[config.mk]
export PLATFORM = asap7
export DESIGN_NAME = reflet_irq_controller
export DESIGN_NICKNAME = d
export VERILOG_FILES = /design/src/rtl/reflet_irq_controller.sv
export SDC_FILE = /design/constraint.sdc
export NUM_CORES = 1
export LEC_CHECK = 0
export BUFFER_PORTS_ARGS = -buffer_cell BUFx2_ASAP7_75t_R
export CORE_ASPECT_RATIO = 0.5
export CORE_UTILIZATION = 63
export CORNER = WC
export DETAILED_ROUTE_END_ITERATION = 7
export HOLD_SLACK_MARGIN = 12.0
export PLACE_DENSITY = 0.88
export SETUP_SLACK_MARGIN = 50.0
export SLEW_MARGIN = 20
export SYNTH_ARGS = -nofsm -noshare
export SYNTH_HDL_FRONTEND = slang
export SYNTH_SLANG_ARGS = --single-unit
[constraint.sdc]
# times in ps, capacitances in fF
create_clock -name clk -period 605 [get_ports clk]
set_input_delay 151.25 -clock clk [delete_from_list [all_inputs] [get_ports clk]]
set_output_delay 151.25 -clock clk [all_outputs]
set_load 0.5 [all_outputs]
[src/rtl/reflet_irq_controller.sv]
`default_nettype none
// ============================================================================
// Module      : reflet_irq_controller
// Description : Memory-mapped external interrupt controller. Latches edge or
//               level events from nb_src peripheral lines, masks them, and
//               routes each onto one of four CPU interrupt_request lines.
//               Registers: PEND, ENA, MODE, ROUTE, CLAIM at base_addr+0..4.
//               Optional macro REFLET_IRQ_CTRL_SYNC_EN inserts a 2-flop
//               synchronizer on every irq_src line.
// Revision    : 1.0 - initial release
// ============================================================================
module reflet_irq_controller #(
  parameter int                  wordsize  = 16,
  parameter int                  nb_src    = 8,
  parameter logic [wordsize-1:0] base_addr = 16'hFF00
) (
  input  logic                clk,
  input  logic                reset,
  input  logic                enable,
  input  logic [nb_src-1:0]   irq_src,
  input  logic [wordsize-1:0] addr,
  input  logic [wordsize-1:0] data_in,
  input  logic                write_en,
  input  logic                read_en,
  output logic [wordsize-1:0] data_out,
  output logic [3:0]          interrupt_request
);

  localparam logic [2:0] c_OFF_PEND  = 3'd0;
  localparam logic [2:0] c_OFF_ENA   = 3'd1;
  localparam logic [2:0] c_OFF_MODE  = 3'd2;
  localparam logic [2:0] c_OFF_ROUTE = 3'd3;
  localparam logic [2:0] c_OFF_CLAIM = 3'd4;

  logic [nb_src-1:0]   w_src;
  logic [nb_src-1:0]   w_edge;
  logic [nb_src-1:0]   w_cand;
  logic [nb_src-1:0]   w_claim_oh;
  logic [wordsize-1:0] w_claim_val;
  logic [wordsize-1:0] w_off;
  logic                w_hit;
  logic                w_wr_pend, w_wr_ena, w_wr_mode, w_wr_route;
  logic                w_rd_claim;

  logic [nb_src-1:0]   prev_q;
  logic [nb_src-1:0]   pend_q,  pend_d;
  logic [nb_src-1:0]   ena_q,   ena_d;
  logic [nb_src-1:0]   mode_q,  mode_d;
  logic [2*nb_src-1:0] route_q, route_d;
  logic [wordsize-1:0] dout_q,  dout_d;
  logic [3:0]          irq_q,   irq_d;

`ifdef REFLET_IRQ_CTRL_SYNC_EN
  logic [nb_src-1:0] sync1_q, sync2_q;

  // Two-flop synchronizer bringing the asynchronous source lines into clk
  always_ff @(posedge clk or negedge reset) begin
    if (!reset) begin
      sync1_q <= '0;
      sync2_q <= '0;
    end else if (enable) begin
      sync1_q <= irq_src;
      sync2_q <= sync1_q;
    end
  end

  assign w_src = sync2_q;
`else
  assign w_src = irq_src;
`endif

  // Window decode: offset is only meaningful when addr lies inside base..base+4
  assign w_off      = addr - base_addr;
  assign w_hit      = (addr >= base_addr) && (w_off <= wordsize'(4));
  assign w_wr_pend  = write_en && w_hit && (w_off[2:0] == c_OFF_PEND);
  assign w_wr_ena   = write_en && w_hit && (w_off[2:0] == c_OFF_ENA);
  assign w_wr_mode  = write_en && w_hit && (w_off[2:0] == c_OFF_MODE);
  assign w_wr_route = write_en && w_hit && (w_off[2:0] == c_OFF_ROUTE);
  assign w_rd_claim = read_en  && w_hit && (w_off[2:0] == c_OFF_CLAIM);

  assign w_edge = w_src & ~prev_q;
  assign w_cand = pend_q & ena_q;

  // Claim priority encoder: lowest-index pending-and-enabled source wins
  always_comb begin
    w_claim_oh  = '0;
    w_claim_val = '0;
    for (int k = nb_src - 1; k >= 0; k--) begin
      if (w_cand[k]) begin
        w_claim_oh    = '0;
        w_claim_oh[k] = 1'b1;
        w_claim_val   = wordsize'(k + 1);
      end
    end
  end

  // Next-state for pending and config registers; edge set overrides clears
  always_comb begin
    pend_d = pend_q;
    if (w_wr_pend) begin
      pend_d = pend_d & ~data_in[nb_src-1:0];
    end
    if (w_rd_claim) begin
      pend_d = pend_d & ~w_claim_oh;
    end
    // Level-mode bits simply follow the source, so clears never stick there
    pend_d  = ((pend_d | w_edge) & mode_q) | (w_src & ~mode_q);
    ena_d   = w_wr_ena   ? data_in[nb_src-1:0]   : ena_q;
    mode_d  = w_wr_mode  ? data_in[nb_src-1:0]   : mode_q;
    route_d = w_wr_route ? data_in[2*nb_src-1:0] : route_q;
  end

  // Registered read data; zero whenever this block is not being read
  always_comb begin
    dout_d = '0;
    if (read_en && w_hit) begin
      case (w_off[2:0])
        c_OFF_PEND:  dout_d[nb_src-1:0]   = pend_q;
        c_OFF_ENA:   dout_d[nb_src-1:0]   = ena_q;
        c_OFF_MODE:  dout_d[nb_src-1:0]   = mode_q;
        c_OFF_ROUTE: dout_d[2*nb_src-1:0] = route_q;
        c_OFF_CLAIM: dout_d               = w_claim_val;
        default:     dout_d               = '0;
      endcase
    end
  end

  // Route each active source onto its selected CPU line
  always_comb begin
    irq_d = '0;
    for (int l = 0; l < 4; l++) begin
      for (int k = 0; k < nb_src; k++) begin
        if (w_cand[k] && (route_q[2*k +: 2] == 2'(l))) begin
          irq_d[l] = 1'b1;
        end
      end
    end
  end

  // State and output registers, all frozen while enable is low
  always_ff @(posedge clk or negedge reset) begin
    if (!reset) begin
      prev_q  <= '0;
      pend_q  <= '0;
      ena_q   <= '0;
      mode_q  <= '0;
      route_q <= '0;
      dout_q  <= '0;
      irq_q   <= '0;
    end else if (enable) begin
      prev_q  <= w_src;
      pend_q  <= pend_d;
      ena_q   <= ena_d;
      mode_q  <= mode_d;
      route_q <= route_d;
      dout_q  <= dout_d;
      irq_q   <= irq_d;
    end
  end

  assign data_out          = dout_q;
  assign interrupt_request = irq_q;

endmodule
`default_nettype wire
==> results_dict.tcl, run 1 <==
set metrics [dict create \
    final.min_clock_period_ps 441.8 \
    seq_total_area_yosys_pct 44.38 \
    grt_start_max_net_pins 43 \
    critPathKind "input pin to register" \
    detail-route-antenna-nets 0 \
    run_status "finished, final reports clean" \
    max-cap-violations 0 \
    final_hold_viol_count 0 \
    pwr_density_cell_mw_per_mm2 2735 \
    port-buffer-count 64 \
    max_clock_freq_ghz 2.264 \
    totalNegativeSetupSlack_ps 0 \
    timing.slew.headroom_pct 34.14 \
    clk_latency_ps 93 \
    clock_sink_count 68 \
    grt_setup_unrepaired "no" \
    dpl.hpwl_um 976.8 \
    crit_path_cell_trace "BUFx2, NAND2x1, OR5x1, OR5x1, BUFx3, NAND2x1, OA21x2" \
    die_height_um 8.790 \
    cts_post_setup_buffers_inserted 0 \
    post_synth_main_area_contributors "DFFASRHQNx1_ASAP7_75t_R (44%), NOR2x1_ASAP7_75t_R (5.7%), OAI22x1_ASAP7_75t_R (4.0%)" \
    worst_setup_path_start_kind "input pin" \
    n_antenna_cell 0 \
    floorplan.die_area_um2 136.9 \
    critPathMaxFanout 32 \
    synth.cell_area_um2 58.09 \
    yosysUniqueCellTypes 35 \
    design.core.area_um2 87.48 \
    tritoncts "built" \
    drcViolationCount 0 \
    grt_pass1_wl_um 1986 \
    dp.cells 556 \
    vias_per_cell 7.934 \
    cts_made_buffers 9 \
    dieWidth_um 15.58 \
    timing_worst_slew_pin_value_ps 210.8 \
    power_mw 0.1832 \
    layout_worst_path_cycle_share_pct 73.02 \
    critPathSlowestCell "OR5x1_ASAP7_75t_R" \
    post_synthesis_cell_type_with_the_largest_combined_area "DFFASRHQNx1_ASAP7_75t_R" \
    postSynthCellCount 393 \
    grt-ovfl-total 0 \
    first_global_vias 3878 \
    ff2ff_path_depth 5 \
    initialDrtViolationCount 104 \
    worst_setup_hold_path_clk_slew_ps 32 \
    clk_path_buf_depth 2 \
    layout.nets 564 \
    vdd_ir_drop_max_mv 0.9758 \
    finalWeightedCongestion 0.6117 \
    final_max_slew_viol_count 0 \
    grt.total_usage_pct 11.71 \
    synth_largest_type_area_fraction_pct 44.38 \
    hold_fix_buffers_cts 0 \
    vias 4538 \
    timing.critical_path.max_delay_family "simple AND/OR/NAND/NOR gates" \
    yosys_register_bits 68 \
    drt-total-wl_um 1289 \
    dr.pass1.iters 4 \
    postLayoutCellArea_um2 66.98 \
    cp.arrival_ps 505 \
    number_of_top_level_design_ports 65 \
    worst_ep_required_time_ps 668 \
    timing.clock.skew_ps 6.128 \
    layout.cells.non_filler 572 \
    cell_area_reported_after_detailed_placement_um2 65.22 \
    worst-r2r-setup-slack_ps 170 \
    crit-reg2reg-launch "pend_q[2]" \
    total_leakage_power_nw 710.3 \
    cts_root_buffer "BUFx4_ASAP7_75t_R" \
    synth_warnings 1 \
    crit_path_max_incr_delay_ps 83 \
    placementRows 24 \
    hp-class "input pin to asynchronous set/reset pin" \
    layout-area-overhead-vs-synth_pct 15.31 \
    crit_buf_inv 2 \
    post_cts_resized 0 \
    cts_htree_levels 3 \
    worst_setup_path_end_kind "register" \
    drt_wl_cell_um 2.253 \
    report.final.setup_viol 0 \
    initial_core_util_pct 66.40 \
    fin_util_pct 76.57 \
    reg2reg_to "data_out[3]" \
    syn_area_per_cell_um2 0.1478 \
    final_layout_size_suffix_gt1_share_pct 30.15 \
]
layer usage:
metal  share of wire [%]  wire length, um  vias up  GRT usage, %
M5                   2.4               31        2         2.630
M6                     0                0        0             0
M7                     0                0        -             0
M1                     -                -     1610             -
M2                    34              443     2445         28.10
M4                    17              225       40         5.256
M3                    46              588      441         21.59
worst max-delay path by stage:
stage	start	end	slack [ps]	depth (start not counted)
3_3_place_gp	addr[8]	route_q[11]	77	7
6_report	addr[8]	route_q[13]	163	7
4_1_cts	addr[8]	route_q[13]	171	7
5_1_grt	pend_q[2]	data_out[3]	163	5
2_1_floorplan	addr[9]	route_q[11]	139	7
3_5_place_dp	addr[8]	route_q[13]	71	7
per-stage QoR:
stage,setup slack (ps),hold slack (ps)
global placement,76.61,82.54
global route,162.7,80.77
detailed placement,71.09,83.17
floorplan,138.8,79.06
finish,163.2,79.51
CTS,171.1,82.68
state kept, by name, summed over array words and instances (netlist names):
signal / count
ena_q: 8
pend_q: 8
interrupt_request: 4
mode_q: 8
prev_q: 8
data_out: 16
route_q: 16
synth_stat cells:
cell	n
OR5x1_ASAP7_75t_R	4
OAI21x1_ASAP7_75t_R	7
OA22x2_ASAP7_75t_R	6
BUFx12f_ASAP7_75t_R	2
AO21x1_ASAP7_75t_R	23
AO22x1_ASAP7_75t_R	4
BUFx3_ASAP7_75t_R	3
AND4x1_ASAP7_75t_R	7
OA33x2_ASAP7_75t_R	4
AO21x2_ASAP7_75t_R	4
AO33x2_ASAP7_75t_R	9
NAND2x1_ASAP7_75t_R	26
AND5x2_ASAP7_75t_R	3
AO221x1_ASAP7_75t_R	6
AOI22x1_ASAP7_75t_R	1
OAI22x1_ASAP7_75t_R	16
OR3x1_ASAP7_75t_R	12
BUFx6f_ASAP7_75t_R	5
TIEHIx1_ASAP7_75t_R	1
AND2x2_ASAP7_75t_R	3
OA211x2_ASAP7_75t_R	10
NOR2x1_ASAP7_75t_R	38
DFFASRHQNx1_ASAP7_75t_R	68
AND3x1_ASAP7_75t_R	11
BUFx2_ASAP7_75t_R	10
INVx1_ASAP7_75t_R	51
AOI21x1_ASAP7_75t_R	3
OA21x2_ASAP7_75t_R	22
OR4x1_ASAP7_75t_R	7
AO32x1_ASAP7_75t_R	1
AOI211x1_ASAP7_75t_R	5
OR2x2_ASAP7_75t_R	10
AND5x1_ASAP7_75t_R	4
NAND3x1_ASAP7_75t_R	4
OA222x2_ASAP7_75t_R	3
placed cells by master (no fill, tap or decap), types with 5 or more instances in the layout:
cell,netlist,layout
OAI22x1_ASAP7_75t_R,16,16
BUFx4_ASAP7_75t_R,0,9
OR2x2_ASAP7_75t_R,10,10
BUFx2_ASAP7_75t_R,10,65
NOR2x1_ASAP7_75t_R,38,38
AO33x2_ASAP7_75t_R,9,9
AND3x1_ASAP7_75t_R,11,11
AO221x1_ASAP7_75t_R,6,6
DFFASRHQNx1_ASAP7_75t_R,68,68
OR3x1_ASAP7_75t_R,12,12
TIEHIx1_ASAP7_75t_R,1,68
OA21x2_ASAP7_75t_R,22,22
AO21x1_ASAP7_75t_R,23,23
AOI211x1_ASAP7_75t_R,5,5
OR4x1_ASAP7_75t_R,7,7
OA22x2_ASAP7_75t_R,6,6
NAND2x1_ASAP7_75t_R,26,26
OAI21x1_ASAP7_75t_R,7,7
INVx1_ASAP7_75t_R,51,51
AND4x1_ASAP7_75t_R,7,7
OA211x2_ASAP7_75t_R,10,10
kinds of logic (layout without fill, tap and decap cells):
logic type | after synthesis | in the layout | synth area share [%]
other | 1 | 68 | 0.07530
AOI/OAI and AO/OA | 124 | 124 | 26.10
DFF | 68 | 68 | 44.38
and+or+nand+nor | 129 | 129 | 21.74
buffers and inverters | 71 | 135 | 7.706
final cells by class:
type | instances | area (um^2)
Multi-Input combinational cell | 253 | 27.79
Sequential cell | 68 | 25.78
Fill cell | 478 | 20.50
Timing Repair Buffer | 68 | 5.045
Tie cell | 68 | 2.974
Inverter | 51 | 2.231
Clock buffer | 12 | 1.400
Tap cell | 48 | 1.400
Clock inverter | 4 | 0.3645
power by group:
group          internal (mW)  switching (mW)
clock network         0.0358          0.0384
registers             0.0819         0.00154
logic                 0.0101          0.0147
total                  0.128          0.0547
Power figures use the tool's default switching activity.
==> run 2: changes to the inputs <==
- CORE_UTILIZATION: 63 -> 58
- PLACE_DENSITY: 0.88 -> 0.82
- clock period: 605 -> 426 ps (I/O delays scaled with it)
==> run 2 against run 1 <==
Clock skew grew 0.56 ps. Global-route usage shrank 0.27 points. First-iteration DRC count up 55%. Clock power increased by 23%. Non-clock buffer count up 53. Register-to-register slack worse by 120 ps. Count of clock-buffer cells in the layout decreased by 3. Flip-flop and latch count unchanged.
==> results_dict.tcl, run 2 (synthesis gave the netlist of run 1 again) <==
set metrics [dict create \
    timing.clock.skew_ps 6.687 \
    placementRows 25 \
    most-common-layout-cells "BUFx2_ASAP7_75t_R (106), DFFASRHQNx1_ASAP7_75t_R (68), TIEHIx1_ASAP7_75t_R (68), INVx1_ASAP7_75t_R (51), NOR2x1_ASAP7_75t_R (36)" \
    drt-total-wl_um 1315 \
    n_antenna_cell 0 \
    report.final.setup_viol 0 \
    clk_path_buf_depth 2 \
    dieWidth_um 16.15 \
    grt.total_usage_pct 11.44 \
    grt-ovfl-total 0 \
    timing.slew.headroom_pct 55.05 \
    timing.critical_path.max_delay_family "simple AND/OR/NAND/NOR gates" \
    grt_setup_unrepaired "yes" \
    initialDrtViolationCount 161 \
    vdd_ir_drop_max_mv 1.390 \
    first_global_vias 4257 \
    die_height_um 9.076 \
    final_max_slew_viol_count 0 \
    worst_setup_path_start_kind "input pin" \
    drcViolationCount 0 \
    hp-class "input pin to asynchronous set/reset pin" \
    cts_htree_levels 3 \
    final_layout_size_suffix_gt1_share_pct 38.37 \
    worst_setup_hold_path_clk_slew_ps 33 \
    timing_worst_slew_pin_value_ps 143.8 \
    final.min_clock_period_ps 382.4 \
    layout.cells.non_filler 626 \
    run_status "finished, final reports clean" \
    final_hold_viol_count 0 \
    crit_buf_inv 2 \
    m2_usage_in_global_routing_pct 25.63 \
    clk_latency_ps 93 \
    grt_pass1_wl_um 2071 \
    worst_ep_required_time_ps 489 \
    initial_core_util_pct 61.06 \
    crit_path_cell_trace "BUFx2, NAND2x2, OR5x1, OR5x1, BUFx10, NAND2x1, OA21x2" \
    max_clock_freq_ghz 2.615 \
    crit_path_max_incr_delay_ps 83 \
    worst_setup_path_end_kind "register" \
    floorplan.die_area_um2 146.6 \
    port-buffer-count 64 \
    vias 4651 \
    drt_wl_cell_um 2.101 \
    cts_root_buffer "BUFx4_ASAP7_75t_R" \
    cp.arrival_ps 445 \
    number_of_top_level_design_ports 65 \
    vias_per_cell 7.430 \
    dpl.hpwl_um 1027 \
    cts_made_buffers 9 \
    layout-area-overhead-vs-synth_pct 24.10 \
    busiest_layer "M2" \
    grt_start_max_net_pins 43 \
    hold_fix_buffers_cts 0 \
    detail-route-antenna-nets 0 \
    tritoncts "built" \
    critPathKind "input pin to register" \
    dr.pass1.iters 4 \
    dp.cells 602 \
    grt_util_m4_pct 5.144 \
    m3_routing_resource_usage_after_global_routing_pct 22.62 \
    fin_hold_ws_ps 25.46 \
    final_common_cell "BUFx2_ASAP7_75t_R" \
    pwr_density_cell_mw_per_mm2 3462 \
    total_leakage_power_nw 831.0 \
    design.core.area_um2 95.13 \
    critPathSlowestCell "OR5x1_ASAP7_75t_R" \
    layout.nets 617 \
    layout_worst_path_cycle_share_pct 89.77 \
    max-cap-violations 0 \
    clock_sink_count 68 \
    finalWeightedCongestion 0.6001 \
    critPathMaxFanout 30 \
    cpMostUsedCell "OR5x1_ASAP7_75t_R" \
]
run 2: changes by cell type in the layout (fill, tap and decap cells not counted), moves of 3 or more:
cell / previous run / this run
BUFx2_ASAP7_75t_R: 65 / 106
BUFx3_ASAP7_75t_R: 3 / 7
BUFx6f_ASAP7_75t_R: 0 / 7
INVx3_ASAP7_75t_R: 1 / 4
NAND2x1_ASAP7_75t_R: 26 / 19
NAND2x2_ASAP7_75t_R: 0 / 7
run 2: worst paths after layout:
check / from / endpoint / slack (ps) / cells past startpoint
max: addr[9] / route_q[10] / 44 / 7
min: reset / data_out[2] / 25 / 1
max reg2reg: pend_q[6] / data_out[0] / 55 / 5
min reg2reg: data_out[1] / data_out[1] / 82 / 1
max in group asynchronous: reset / prev_q[7] / 274 / 2
min in group clk: data_in[15] / route_q[15] / 42 / 2
run 2: final cells by class:
class	count	area [um^2]
tie	68	2.974
inverter	51	2.231
fill	529	23.05
multi-input combinational	253	28.66
sequential	68	25.78
timing repair buffer	121	9.564
clock buffer	9	0.9185
tap	50	1.458
clock inverter	6	0.4957
run 2: what timing repair did:
item | in CTS | in global routing
setup buffers | 5 | 4
gates resized for setup | 0 | 4
setup endpoints to repair | 1 | 4
pin swaps | 1 | 1
run 2: worst reg2reg max path, stage delays in order, from the launching register on:
cell and delay [ps]:
DFFASRHQNx1_ASAP7_75t_R 122, NOR2x2_ASAP7_75t_R 47, AND3x1_ASAP7_75t_R 42, OR4x1_ASAP7_75t_R 60, AO221x1_ASAP7_75t_R 52, AO22x1_ASAP7_75t_R 42
run 2: report_power, final:
part	switching (mW)	leakage (nW)	internal (mW)	total (mW)
clock network	0.0562	22.6	0.0352	0.0914
registers	0.00173	181	0.116	0.118
logic	0.0225	627	0.0169	0.0401
total	0.0804	831	0.168	0.250
run 2: metal layers:
| metal | part of all wire [%] | wire length, um |
|---|---|---|
| M2 | 35 | 454 |
| M3 | 47 | 622 |
| M4 | 16 | 210 |
| M5 | 2.1 | 27 |
| M6 | 0 | 0 |
| M7 | 0 | 0 |
run 2: per-stage QoR:
stage	worst slack (ps)	cell area (um^2)	power (mW)	util, %	TNS, ps
2_1_floorplan	5.185	62.14	0.1451	-	0
3_3_place_gp	-39.30	69.85	0.1605	73.43	-818.1
3_5_place_dp	-44.07	69.85	0.1609	73.43	-985.9
4_1_cts	50.12	71.66	0.2487	75.33	0
5_1_grt	48.91	72.08	0.2558	75.77	0
6_report	43.59	72.08	0.2496	75.77	0
==> run 3: changes to the inputs <==
- SETUP_SLACK_MARGIN: 50.0 -> 2.0
==> run 3 against run 2 <==
First-iteration DRC count down 8.7%. Flip-flop and latch count unchanged. Cell count down 1.6%. Fmax down 1.5%. Cell area down 1.8%. Count of clock-buffer cells in the layout up 3. Critical path depth down 2. Wire length up 1.7%. Register-to-register slack worse by 17 ps. Sequential share of layout area up 0.64 points. Highest routed layer unchanged.
==> results_dict.tcl, run 3 (synthesis gave the netlist of run 1 again) <==
set metrics [dict create \
    layout.nets 606 \
    initialDrtViolationCount 147 \
    grt.total_usage_pct 11.57 \
    critPathKind "register to register" \
    most-common-layout-cells "BUFx2_ASAP7_75t_R (96), DFFASRHQNx1_ASAP7_75t_R (68), TIEHIx1_ASAP7_75t_R (68), INVx1_ASAP7_75t_R (51), NOR2x1_ASAP7_75t_R (38)" \
    clock_sink_count 68 \
    cts_root_buffer "BUFx4_ASAP7_75t_R" \
    detailroute.wirelength.m4_um 221 \
    grt_util_m4_pct 5.251 \
    wl_m3_um 625 \
    number_of_top_level_design_ports 65 \
    cell_area_reported_after_detailed_placement_um2 69.05 \
    post_cts_resized 0 \
    critPathMaxFanout 5 \
    initial_core_util_pct 61.06 \
    drt-total-wl_um 1338 \
    hold_fix_buffers_cts 0 \
    postLayoutCellArea_um2 70.82 \
    timing.slew.headroom_pct 52.06 \
    first_global_vias 4178 \
    detail-route-antenna-nets 0 \
    vdd_ir_drop_max_mv 1.394 \
    crit-reg2reg-launch "ena_q[4]" \
    final_hold_viol_count 0 \
    timing.critical_path.from "ena_q[4]" \
    dieWidth_um 16.15 \
    grt-ovfl-total 0 \
    crit_path_max_incr_delay_ps 125 \
    report.final.setup_viol 0 \
    max_clock_freq_ghz 2.575 \
    clk_path_buf_depth 2 \
    n_antenna_cell 0 \
    design.core.area_um2 95.13 \
    vias_per_cell 7.523 \
    timing_worst_slew_pin_value_ps 153.4 \
    run_status "finished, final reports clean" \
    worst_setup_hold_path_clk_slew_ps 35 \
    pwr_density_cell_mw_per_mm2 3729 \
    cts_htree_levels 3 \
    max-cap-violations 0 \
    die_height_um 9.076 \
    final_layout_size_suffix_gt1_share_pct 35.34 \
    grt_start_max_net_pins 34 \
    total_leakage_power_nw 813.4 \
    cp.arrival_ps 474 \
    final.min_clock_period_ps 388.4 \
    crit_path_cell_trace "OA22x2, AND3x1, OR4x1, AO221x1, AO22x1" \
    layout_worst_path_cycle_share_pct 91.18 \
    clk_latency_ps 92 \
    worst-r2r-setup-slack_ps 38 \
    layout-area-overhead-vs-synth_pct 21.91 \
    layout.cells.non_filler 616 \
    final_max_slew_viol_count 0 \
    fin_ws_ps 37.58 \
    final_common_cell "BUFx2_ASAP7_75t_R" \
    drcViolationCount 0 \
    port-buffer-count 64 \
    tritoncts "built" \
    vias 4634 \
    place_ws_ps -32.63 \
    drt_wl_cell_um 2.172 \
    ff2ff_path_depth 5 \
    finalWeightedCongestion 0.5830 \
    crit_end "data_out[0]" \
    dr.pass1.iters 4 \
    worst_setup_path_end_kind "register" \
    grt_setup_unrepaired "no" \
    cts_made_buffers 9 \
    timing.clock.skew_ps 5.541 \
    reg2reg_to "data_out[0]" \
    cts_post_setup_buffers_inserted 0 \
    fin_util_pct 74.44 \
    placementRows 25 \
    m2_usage_in_global_routing_pct 26.31 \
    floorplan.die_area_um2 146.6 \
    hp-class "input pin to asynchronous set/reset pin" \
    m3_routing_resource_usage_after_global_routing_pct 22.38 \
    dpl.hpwl_um 1051 \
    busiest_layer "M2" \
    grt_pass1_wl_um 2086 \
    critPathSlowestCell "DFFASRHQNx1_ASAP7_75t_R" \
    m2_length_um 461 \
    totalNegativeSetupSlack_ps 0 \
    dp.cells 600 \
    worst_ep_required_time_ps 512 \
    worst_setup_path_start_kind "register" \
]
[run 3: per-stage QoR]
stage          total power, mW  hold WS (ps)
2_1_floorplan           0.1443         78.25
3_3_place_gp            0.1595         82.71
3_5_place_dp            0.1599         83.27
4_1_cts                 0.2635         28.55
5_1_grt                 0.2705         27.40
6_report                0.2641         26.47
[run 3: worst min-delay path by stage]
stage / start / endpoint / slack [ps] / cells after the start
6_report: reset / data_out[0] / 26 / 1
5_1_grt: reset / data_out[0] / 27 / 1
3_5_place_dp: data_out[6] / data_out[6] / 83 / 1
2_1_floorplan: reset / data_out[0] / 78 / 0
3_3_place_gp: data_out[4] / data_out[4] / 83 / 1
4_1_cts: reset / data_out[2] / 29 / 1
[run 3: critical path: cells and delay by family, from the launching register on]
family / cells / cell delay, ps
AO/OA/AOI/OAI: 3 / 159
flip-flops: 1 / 125
AND/OR/NAND/NOR: 2 / 97
[run 3: power by group]
group          switching (mW)  leakage [nW]  internal [mW]
combinational          0.0219           602         0.0165
clock                  0.0560          30.3         0.0509
sequential            0.00175           181          0.116
total                  0.0797           813          0.184
[run 3: final cells by class]
class	instances	area [um^2]
Clock inverter	4	0.3645
Tap cell	50	1.458
Fill cell	537	24.32
Tie cell	68	2.974
Inverter	51	2.231
Sequential cell	68	25.78
Multi-Input combinational cell	253	27.79
Timing Repair Buffer	110	8.821
Clock buffer	12	1.400
[run 3: routing by layer]
layer | vias to the layer above | part of all wire [%]
M1 | 1694 | -
M2 | 2488 | 34
M3 | 418 | 47
M4 | 34 | 17
M5 | 0 | 2.2
M6 | 0 | 0
M7 | - | 0
